==> src/rtl/uart_word_streamer.sv <==
// uart_word_streamer: FIFO-buffered word transmitter sending each word as LSB-first UART byte frames
module uart_word_streamer #(
  parameter int DATA_LENGTH    = 16,
  parameter int FIFO_DEPTH_LOG = 3,
  parameter int CLKS_PER_BIT   = 16,
  parameter int PARITY         = 0,
  parameter int STOP_BITS      = 1
) (
  input  logic                    i_clock,
  input  logic                    i_reset,
  input  logic                    i_valid,
  input  logic [DATA_LENGTH-1:0]  i_data,
  output logic                    o_ready,
  output logic                    o_tx,
  output logic                    o_tx_done,
  output logic                    o_busy,
  output logic                    o_overflow,
  output logic [FIFO_DEPTH_LOG:0] o_level
);
  localparam int DEPTH = 1 << FIFO_DEPTH_LOG;
  localparam int PW    = FIFO_DEPTH_LOG;
  localparam int LW    = FIFO_DEPTH_LOG + 1;
  localparam int NB    = DATA_LENGTH / 8;
  localparam int BW    = NB > 1 ? $clog2(NB) : 1;
  localparam int CW    = $clog2(CLKS_PER_BIT);
  localparam logic [2:0] IDLE  = 3'd0;
  localparam logic [2:0] LOAD  = 3'd1;
  localparam logic [2:0] START = 3'd2;
  localparam logic [2:0] DATA  = 3'd3;
  localparam logic [2:0] PAR   = 3'd4;
  localparam logic [2:0] STOP  = 3'd5;
  logic [DATA_LENGTH-1:0] mem [DEPTH];
  logic [PW-1:0]          wr_ptr_q, wr_ptr_d, rd_ptr_q, rd_ptr_d;
  logic [LW-1:0]          level_q, level_d;
  logic                   ready_q, ready_d, overflow_q, overflow_d;
  logic                   push, pop;
  logic [2:0]             state_q, state_d;
  logic [CW-1:0]          cnt_q, cnt_d;
  logic [2:0]             bit_q, bit_d;
  logic [BW-1:0]          byte_q, byte_d;
  logic [DATA_LENGTH-1:0] shift_q, shift_d;
  logic                   par_q, par_d, tx_q, tx_d, done_q, done_d;
  logic                   line, bit_end, par_bit;
  assign line    = state_q == START || state_q == DATA || state_q == PAR || state_q == STOP;
  assign bit_end = cnt_q == CW'(CLKS_PER_BIT - 1);
  assign pop     = state_q == LOAD;
  assign par_bit = PARITY == 2 ? ~par_q : par_q;
  // FIFO bookkeeping; ready is the registered not-full flag, so a push while full is dropped even on a pop cycle
  always_comb begin
    push       = i_valid && ready_q;
    wr_ptr_d   = wr_ptr_q + PW'(push);
    rd_ptr_d   = rd_ptr_q + PW'(pop);
    level_d    = level_q + LW'(push) - LW'(pop);
    ready_d    = level_d != LW'(DEPTH);
    overflow_d = overflow_q | (i_valid & ~ready_q);
  end
  // Word storage; contents need no reset because level gates every read
  always_ff @(posedge i_clock) begin
    if (push) mem[wr_ptr_q] <= i_data;
  end
  // Transmit FSM: bytes of a word go back to back, one LOAD cycle separates words
  always_comb begin
    state_d = state_q;
    bit_d   = bit_q;
    byte_d  = byte_q;
    shift_d = shift_q;
    par_d   = par_q;
    done_d  = 1'b0;
    cnt_d   = (line && !bit_end) ? cnt_q + 1'b1 : '0;
    case (state_q)
      IDLE: state_d = level_q != '0 ? LOAD : IDLE;
      LOAD: begin
        shift_d = mem[rd_ptr_q];
        byte_d  = '0;
        bit_d   = '0;
        par_d   = 1'b0;
        state_d = START;
      end
      START: state_d = bit_end ? DATA : START;
      DATA: if (bit_end) begin
        shift_d = shift_q >> 1;
        par_d   = par_q ^ shift_q[0];
        bit_d   = bit_q + 3'd1;
        if (bit_q == 3'd7) state_d = PARITY != 0 ? PAR : STOP;
      end
      PAR: state_d = bit_end ? STOP : PAR;
      STOP: if (bit_end) begin
        bit_d = bit_q + 3'd1;
        if (bit_q == 3'(STOP_BITS - 1)) begin
          done_d = 1'b1;
          bit_d  = '0;
          par_d  = 1'b0;
          if (byte_q != BW'(NB - 1)) begin
            byte_d  = byte_q + 1'b1;
            state_d = START;
          end else begin
            state_d = level_q != '0 ? LOAD : IDLE;
          end
        end
      end
      default: state_d = IDLE;
    endcase
  end
  // Line value is registered from the current state so the output never glitches
  always_comb begin
    tx_d = state_q == START ? 1'b0 : state_q == DATA ? shift_q[0] : state_q == PAR ? par_bit : 1'b1;
  end
  // State registers; async reset forces the line idle at once and drops any partial frame
  always_ff @(posedge i_clock or negedge i_reset) begin
    if (!i_reset) begin
      wr_ptr_q   <= '0;
      rd_ptr_q   <= '0;
      level_q    <= '0;
      ready_q    <= 1'b1;
      overflow_q <= 1'b0;
      state_q    <= IDLE;
      cnt_q      <= '0;
      bit_q      <= '0;
      byte_q     <= '0;
      shift_q    <= '0;
      par_q      <= 1'b0;
      tx_q       <= 1'b1;
      done_q     <= 1'b0;
    end else begin
      wr_ptr_q   <= wr_ptr_d;
      rd_ptr_q   <= rd_ptr_d;
      level_q    <= level_d;
      ready_q    <= ready_d;
      overflow_q <= overflow_d;
      state_q    <= state_d;
      cnt_q      <= cnt_d;
      bit_q      <= bit_d;
      byte_q     <= byte_d;
      shift_q    <= shift_d;
      par_q      <= par_d;
      tx_q       <= tx_d;
      done_q     <= done_d;
    end
  end
  assign o_ready    = ready_q;
  assign o_tx       = tx_q;
  assign o_tx_done  = done_q;
  assign o_busy     = state_q != IDLE;
  assign o_overflow = overflow_q;
  assign o_level    = level_q;
endmodule

==> config.mk <==
export PLATFORM = asap7
export DESIGN_NAME = uart_word_streamer
export DESIGN_NICKNAME = d
export VERILOG_FILES = /design/src/rtl/uart_word_streamer.sv
export SDC_FILE = /design/constraint.sdc
export NUM_CORES = 1
export LEC_CHECK = 0
export CAP_MARGIN = 20
export CORE_MARGIN = 1.5
export CORE_UTILIZATION = 60
export CORNER = BC
export DETAILED_ROUTE_END_ITERATION = 8
export DONT_BUFFER_PORTS = 1
export GPL_ROUTABILITY_DRIVEN = 0
export PLACE_DENSITY = 0.86
export SLEW_MARGIN = 40
export SYNTH_ARGS = -nofsm -noshare
export SYNTH_HDL_FRONTEND = slang
export SYNTH_SLANG_ARGS = --single-unit
==> constraint.sdc <==
# times in ps, capacitances in fF
create_clock -name i_clock -period 500 [get_ports i_clock]
set_input_delay 100 -clock i_clock [delete_from_list [all_inputs] [get_ports i_clock]]
set_output_delay 100 -clock i_clock [all_outputs]
set_load 0.5 [all_outputs]
# [Word-level counts from Yosys, hierarchy flattened]
# Memories as Yosys holds them, arrays and structs flattened.
# Cells that the tools add are included.
[word_totals] reg_bits=42 latchBits=0 mem_bits_rw=128 romBits=0 input_bits=19 output_inout_bits=9 elab_cells=87 memories=1
[mem_list] name="mem" depth=8 word_bits=16 read_ports=1 rd_clocked_by_memory_dff=0 write_ports=1 line_no="32" source="logic [DATA_LENGTH-1:0] mem [DEPTH];"
[classes] addsub=7 n_mul=0 div=0 order_cmp=0 eq_ne=12 shift=0 muxes=32 bitwise_logic=4 n_reduce_logical=18
[op_table] cell="16-bit one-hot mux with 2 select lines" n=1
[op_table] cell="3-bit two-way mux" n=7
[op_table] cell="3-bit one-hot mux with 6 select lines" n=1
[op_table] cell="1-bit two-way mux" n=17
[op_table] cell="16-bit two-way mux" n=1
[op_table] cell="3-bit equality test, second input constant" n=3
[op_table] cell="3-bit one-hot mux with 3 select lines" n=1
[op_table] cell="4-bit AND reduction" n=2
[op_table] cell="3-bit by 1-bit adder with 3-bit output" n=2
[op_table] cell="3-bit by 2-bit equality test with 1-bit output, second input constant" n=2
[op_table] cell="3-bit zero test" n=2
[op_table] cell="3-bit AND reduction" n=2
[op_table] cell="3-bit nonzero test" n=2
[op_table] cell="4-bit by 1-bit adder with 4-bit output" n=1
[op_table] cell="4-bit by 1-bit adder with 4-bit output, second input constant" n=1
[op_table] cell="4-bit equality test, second input constant" n=1
[op_table] cell="4-bit two-way mux" n=1
[op_table] cell="2-bit by 1-bit inequality test with 1-bit output, second input constant" n=2
[op_table] cell="2-bit inequality test, second input constant" n=2
[op_table] cell="4-bit inequality test, second input constant" n=1
[op_table] cell="2-bit nonzero test" n=2
[op_table] cell="4-bit nonzero test" n=1
[op_table] cell="4-bit by 1-bit subtractor with 4-bit output" n=1
[op_table] cell="3-bit by 1-bit adder with 3-bit output, second input constant" n=1
[op_table] cell="13 further kinds" n=16

# [Longest topological paths before layout]
# Gate-level depths: netlist of run 1.
[logic_depth] depth_word=6 depth_mapped=8 ltp_nobuf=7

# [Least setup slack after synthesis of run 1]
# No wires, ideal clock.
[synth_path] kind="input -> register" startpoint="input port i_valid" endpoint="memory mem[7][10]" setup_ps=15.1 arrival_ps=228.5 required_time_ps=484.9 slack_ps=256.4 cell_stages=7 path_buffers=2 path_cell_list="INVx1 OR3x1 OR3x1 BUFx2 BUFx3 NAND2x1 OA21x2"
[synth_via] elab_chain_len=3
[synth_lines] element="start, declared" line_no="11" source="input logic i_valid,"
[synth_lines] element="1-bit logical AND" line_no="50" source="push = i_valid && ready_q;"
[synth_lines] element="1-bit two-way mux" line_no="59" source="if (push) mem[wr_ptr_q] <= i_data;"
[synth_lines] element="1-bit two-way mux (not written as such)" line_no="59"
[synth_lines] element="end, declared" line_no="32"
# No other way between the ends.

# [Final worst setup path of run 1]
[layout_path] startpoint="register state_q[2]" endpoint="output port o_busy"
[layout_via] elab_chain_len=1
[layout_lines] element="start, declared" line_no="37" source="logic [2:0] state_q, state_d;"
[layout_lines] element="start signal, assigned" line_no="130" source="state_q <= state_d;"
[layout_lines] element="3-bit nonzero test" line_no="143" source="assign o_busy = state_q != IDLE;"
[layout_lines] element="end, declared" line_no="16" source="output logic o_busy,"
# No other way between the ends.

==> metrics.md, run 1 <==
| Metric | Value |
|---|---|
| Cts repair resizes | `0` |
| Area grow syn2layout | `6.39%` |
| Worst-path cell chain | `AND2x4, NAND2x1` |
| Register area share after synthesis | `46.5%` |
| Crit path arrival time | `176 ps` |
| CP top delay family | `flip-flops` |
| Post-Syn Area | `114 µm²` |
| Outcome | `complete, no violations` |
| Peak VDD IR | `6.30 mV` |
| Worst Tran Pin Value | `178 ps` |
| All-Layer GR Usage | `9.05%` |
| Final Hold Fails | `0` |
| Total power | `3.00 mW` |
| # setup viols final | `0` |
| Die Span Y | `16.8 µm` |
| TritonCTS clock tree | `done` |
| Multi-input logic area | `55.8 µm²` |
| Post-CTS setup buffers | `0` |
| Avg WL per Cell | `2.21 µm` |
| CP required | `400 ps` |
| Via count | `7,224` |
| Antenna Cells | `0` |
| First-pass GRT wire length | `3350 µm` |
| Max clock buf depth | `2` |
| DRC | `0` |
| Fmax | `3620 MHz` |
| Buf+Inv Stages, Crit Path | `0` |
| CP max FO | `12` |
| YS warnings | `1` |
| Worst path slowest cell | `DFFASRHQNx1` |
| Asr flop ratio synth | `24.7%` |
| Largest stage delay on the critical path | `71 ps` |
| TritonCTS Buffers | `17` |
| Critical Path End Type | `output pin` |
| Die Footprint | `283 µm²` |
| HPWL Detailed | `1300 µm` |
| Antenna Nets Post-Route | `0` |
| Commonest non-fill, non-tap cell in the layout | `AO21x1` |
| Hold Buf Count CTS | `0` |
| Distinct cells, synth | `36` |
| Most frequent cells in the layout | `AO21x1 (129), DFFHQNx1 (128), OA21x2 (102)` |
| Max Slew Vio Count | `0` |
| Fin util | `65.5%` |
| 1st-iter DRT viols | `174` |
| H-tree levels | `4` |
| Worst skew pair latency | `64 ps` |
| Core area | `186 µm²` |
| Tmin final | `276 ps` |
| Worst R2R Setup Slack | `234 ps` |
| Net count, final | `844` |
| Via/cell ratio | `7.71` |
| GRT overflow | `0` |
| Setup TNS | `0 ps` |
| Crit path kind | `flop to output pin` |
| Power Density | `24,600 nW/µm²` |
| Clock sinks | `170` |
| Fill count | `842` |
| Starting Density | `61.6%` |
| Critical path launch point type | `flop` |
| Final worst-path cycle share | `55.2%` |
| Mapped Cells | `815` |
| Seq. cell area | `53.2 µm²` |
| Normalized max-slew margin | `44.3%` |
| Clk root buf | `BUFx4` |
| Worst hold path type | `primary input to asynchronous set/reset pin` |
| Number of synthesized register bits | `170` |
| Top FF cell, synth | `DFFHQNx1` |
| Clock skew | `4.99 ps` |
| Die width | `16.8 µm` |
| Io pins | `28` |
| Share of layout cells above drive strength 1 | `32.3%` |
| PortBufs | `0` |
| RSZ-0062 raised after global routing | `no` |
| CTS clk-pin slew, worst paths | `14 ps` |
| Max-Cap Viols | `0` |
| Largest net degree at the start of global routing | `68` |
| Syn_area_per_cell | `0.140 µm²` |
| WL final | `2070 µm` |
| Pleak | `70.3 nW` |
| Vias in the first global route | `6,690` |
| DR pass1 iterations | `4` |
| Row count | `50` |
[final timing paths]
kind                                              start                      end  cells past startpoint
worst max-delay path             state_q[2]$_DFFE_PN0P_                   o_busy                      2
worst min-delay path                            i_reset        o_ready$_DFF_PN1_                      0
worst max register to register    rd_ptr_q[0]$_DFF_PN0_   shift_q[4]$_DFFE_PN0P_                      6
worst min register to register  shift_q[13]$_DFFE_PN0P_  shift_q[13]$_DFFE_PN0P_                      1
max in group asynchronous                       i_reset           o_tx$_DFF_PN1_                      0
min in group i_clock                          i_data[0]      mem[0][0]$_DFFE_PP_                      1
[cell usage after synthesis (3+ instances only)]
master | instances | area (µm²)
AO21x1 | 129 | 11.3
DFFHQNx1 | 128 | 37.3
OA21x2 | 102 | 10.4
NAND2x1 | 95 | 8.31
AND2x2 | 69 | 6.04
NOR2x1 | 51 | 4.46
BUFx2 | 42 | 3.06
DFFASRHQNx1 | 42 | 15.9
OA22x2 | 30 | 4.37
INVx1 | 27 | 1.18
AOI22x1 | 15 | 2.19
BUFx3 | 11 | 0.962
OR3x1 | 10 | 0.875
AND3x1 | 8 | 0.700
OAI21x1 | 8 | 0.933
XNOR2x2 | 8 | 1.28
OA211x2 | 6 | 0.700
OR4x1 | 5 | 0.510
AND4x1 | 3 | 0.306
AOI21x1 | 3 | 0.350
OR2x2 | 3 | 0.262
XOR2x2 | 3 | 0.481
[sequential cells by signal (all words and copies together), names as in the netlist]
signal	count
bit_q	3
byte_q	1
cnt_q	4
mem	128
o_level	4
o_overflow	1
o_ready	1
o_tx	1
o_tx_done	1
par_bit	1
rd_ptr_q	3
shift_q	16
state_q	3
wr_ptr_q	3
[metal layers]
| metal | wire length [µm] | track usage [%] |
|---|---|---|
| M2 | 725 | 19.2 |
| M3 | 1080 | 19.4 |
| M4 | 188 | 2.56 |
| M5 | 62 | 2.76 |
| M6 | 7 | 0 |
| M7 | 0 | 0 |
[through the flow]
step | worst slack [ps] | area (µm²) | cells | hold slack, ps
6_report | 224 | 122 | 937 | 17.7
5_1_grt | 218 | 122 | 937 | 15.2
4_1_cts | 224 | 122 | 937 | 17.6
3_5_place_dp | 231 | 115 | 905 | 38.3
3_3_place_gp | 195 | 115 | 905 | 37.9
2_1_floorplan | 256 | 116 | 856 | 37.0
[power by group]
part           switching [mW]  internal, mW  leakage [nW]
clock network           0.200         0.346          6.12
logic                   0.567         0.731          40.5
registers               0.205         0.948          23.7
[cell families after synthesis]
group / Yosys count / share of synthesized area (%)
flip-flops: 170 / 46.5
other: 1 / 0.0382
buffers and inverters: 82 / 4.76
AO/OA/AOI/OAI: 300 / 27.5
XOR/XNOR: 12 / 1.69
adder cells (fa/ha/maj): 1 / 0.178
AND/OR/NAND/NOR: 249 / 19.3
[layout make-up]
type	instances	share of cell area [%]
Tie cell	42	1.51
Clock buffer	28	4.99
Multi-Input combinational cell	562	45.8
Inverter	28	1.05
Timing Repair Buffer	3	0.216
Clock inverter	4	0.299
Tap cell	100	2.39
Sequential cell	170	43.7
No activity file was read; power rests on OpenSTA's default activity.
==> run 2, diff against run 1 <==
CORE_UTILIZATION = 57   (was 60)
clock period = 240 ps   (was 500 ps; I/O delays follow)
==> run 2 against run 1 <==
Net effect:
- sequential share of layout area shrank 0.81 points
- register-to-register slack lost 210 ps
- utilization shrank 3.0 points
- design area grew 1.9%
- power grew 100%
- die area grew 4.3%
- global-route usage shrank 0.65 points
- routed wire length shrank 2.4%
- hold slack lost 9.3 ps
==> metrics.md, run 2 (synthesized netlist as in run 1, its figures left out) <==
| Metric | Value |
|---|---|
| M4 WL | `194 µm (was 188 µm)` |
| HPWL Detailed | `1250 µm (was 1300 µm)` |
| Fill count | `907 (was 842)` |
| Commonest non-fill, non-tap cell in the layout | `AO21x1 (unchanged)` |
| Antenna Nets Post-Route | `0 (unchanged)` |
| Reg2reg start | `state_q[2]$_DFFE_PN0P_ (was rd_ptr_q[0]$_DFF_PN0_)` |
| Vias in the first global route | `6,695 (was 6,690)` |
| Critical path launch point type | `flop (unchanged)` |
| Largest register FFs | `128 (unchanged)` |
| TritonCTS clock tree | `done (unchanged)` |
| Clock sinks | `170 (unchanged)` |
| Via count | `7,256 (was 7,224)` |
| Antenna Cells | `0 (unchanged)` |
| Die width | `17.2 µm (was 16.8 µm)` |
| Worst hold path type | `primary input to flop (was primary input to asynchronous set/reset pin)` |
| Hold Buf Count CTS | `19 (was 0)` |
| Final worst-path cycle share | `91.7%` |
| Hold_sp | `i_data[10]` |
| Setup TNS | `0 ps (unchanged)` |
| GRT overflow | `0 (unchanged)` |
| First-pass GRT wire length | `3290 µm (was 3350 µm)` |
| TritonCTS Buffers | `17 (unchanged)` |
| Core area | `199 µm² (was 186 µm²)` |
| Most frequent cells in the layout | `AO21x1 (129), DFFHQNx1 (128), OA21x2 (102) (unchanged)` |
| Largest net degree at the start of global routing | `51 (was 68)` |
| Biggest register | `mem (unchanged)` |
| WL final | `2020 µm (was 2070 µm)` |
| Io pins | `28 (unchanged)` |
| DR pass1 iterations | `4 (unchanged)` |
| Row count | `52 (was 50)` |
| CTS clk-pin slew, worst paths | `13 ps (was 14 ps)` |
| Cts repair resizes | `0 (unchanged)` |
| Starting Density | `57.6% (was 61.6%)` |
| M2 wire length | `748 µm (was 725 µm)` |
| Worst path slowest cell | `OR3x1 (was DFFASRHQNx1)` |
| Share of layout cells above drive strength 1 | `34.3% (was 32.3%)` |
| Hold Path Depth | `2` |
| Worst skew pair latency | `62 ps (was 64 ps)` |
| Die Footprint | `295 µm² (was 283 µm²)` |
| Tmin final | `220 ps` |
| Worst R2R Setup Slack | `20 ps (was 234 ps)` |
| Clk root buf | `BUFx4 (unchanged)` |
| Critical Path End Type | `flop (was output pin)` |
| Top Metal Used | `M5 (was M6)` |
| Power Density | `49,300 nW/µm² (was 24,600 nW/µm²)` |
| RSZ-0062 raised after global routing | `no (unchanged)` |
| Post-CTS setup buffers | `0 (unchanged)` |
| Largest stage delay on the critical path | `60 ps (was 71 ps)` |
| Pleak | `72.5 nW (was 70.3 nW)` |
| CP required | `287 ps (was 400 ps)` |
| Normalized max-slew margin | `57.4% (was 44.3%)` |
| WL M3 | `1040 µm (was 1080 µm)` |
| 1st-iter DRT viols | `134 (was 174)` |
| Critical path launch point | `state_q[2]$_DFFE_PN0P_ (unchanged)` |
| Peak VDD IR | `13.1 mV (was 6.30 mV)` |
| Crit path arrival time | `267 ps (was 176 ps)` |
| All-Layer GR Usage | `8.41% (was 9.05%)` |
| Biggest regs | `mem x128, shift_q x16 (unchanged)` |
| CP max FO | `17 (was 12)` |
| Net count, final | `881 (was 844)` |
| Max-Cap Viols | `0 (unchanged)` |
| # setup viols final | `0 (unchanged)` |
| Via/cell ratio | `7.44 (was 7.71)` |
| Reg-to-Reg End | `par_bit$_DFFE_PN0P_ (was shift_q[4]$_DFFE_PN0P_)` |
| Worst-path cell chain | `BUFx3, INVx1, OR3x1, OA21x2, AOI21x1, AO21x1 (was AND2x4, NAND2x1)` |
| Crit path kind | `flop to flop (was flop to output pin)` |
| PortBufs | `0 (unchanged)` |
| Max clock buf depth | `2 (unchanged)` |
| H-tree levels | `4 (unchanged)` |
| Final Hold Fails | `0 (unchanged)` |
| Avg WL per Cell | `2.07 µm (was 2.21 µm)` |
| Die Span Y | `17.2 µm (was 16.8 µm)` |
| Max Slew Vio Count | `0 (unchanged)` |
| Fin util | `62.5% (was 65.5%)` |
| DRC | `0 (unchanged)` |
| Fmax | `4550 MHz` |
| Outcome | `complete, no violations (unchanged)` |
| Area grow syn2layout | `8.41% (was 6.39%)` |
| Clock skew | `4.36 ps (was 4.99 ps)` |
| Hold EP | `mem[4][10]$_DFFE_PP_` |
| Worst-case reg-to-reg path depth | `6 (unchanged)` |
| Worst Tran Pin Value | `136 ps (was 178 ps)` |
## run 2: cell count changes in the layout (fill, tap and decap cells not counted)
cell / delta
INVx4: -1
BUFx3: +9
OR3x2: -5
BUFx24: -2
BUFx12: -1
OR3x1: +5
BUFx4f: -1
INVx3: +4
BUFx6f: +9
BUFx2: +19
INVx5: -2
## run 2: worst max-delay path by stage
| stage | endpoint | slack [ps] | depth (start not counted) |
|---|---|---|---|
| finish | par_bit$_DFFE_PN0P_ | 20 | 6 |
| global route | par_bit$_DFFE_PN0P_ | 14 | 6 |
| CTS | par_bit$_DFFE_PN0P_ | 20 | 6 |
| detailed placement | par_bit$_DFFE_PN0P_ | 25 | 6 |
| global placement | par_bit$_DFFE_PN0P_ | 28 | 6 |
| floorplan | o_ready$_DFF_PN1_ | 37 | 8 |
## run 2: layer usage
layer | up-vias | global-route usage (%)
M4 | 43 | 2.05
M2 | 3985 | 19.0
M5 | 0 | 1.97
M6 | 0 | 0
M1 | 2820 | -
M3 | 408 | 17.7
M7 | - | 0
## run 2: worst max-delay path, delay by kind of cell, from the launching register on
| kind | cells | cell delay (ps) |
|---|---|---|
| AOI/OAI and AO/OA | 3 | 54 |
| DFF | 1 | 44 |
| buffers and inverters | 2 | 44 |
| and+or+nand+nor | 1 | 60 |
## run 2: stage by stage
step	cells	power [mW]	cell area, µm²	hold WS [ps]	setup slack [ps]
4_1_cts	975	6.12	124	6.37	20.3
3_3_place_gp	927	5.11	117	32.0	27.9
5_1_grt	975	6.30	124	6.03	13.9
2_1_floorplan	856	4.92	116	22.2	37.0
6_report	975	6.12	124	8.44	20.0
3_5_place_dp	927	5.14	117	32.0	25.0
## run 2: power breakdown
group	total [mW]	switching (mW)	internal (mW)	leakage (nW)
sequential	2.37	0.390	1.98	23.7
combinational	2.79	1.22	1.57	43.9
clock	0.966	0.395	0.572	4.85
## run 2: area by class of cell
cell class | instances | area (µm²) | share of cell area [%]
tap | 104 | 3.03 | 2.44
multi-input combinational | 562 | 55.7 | 44.9
sequential | 170 | 53.2 | 42.9
clock inverter | 5 | 0.365 | 0.294
timing repair buffer | 40 | 3.75 | 3.02
clock buffer | 24 | 4.86 | 3.91
inverter | 28 | 1.28 | 1.03
tie | 42 | 1.84 | 1.48
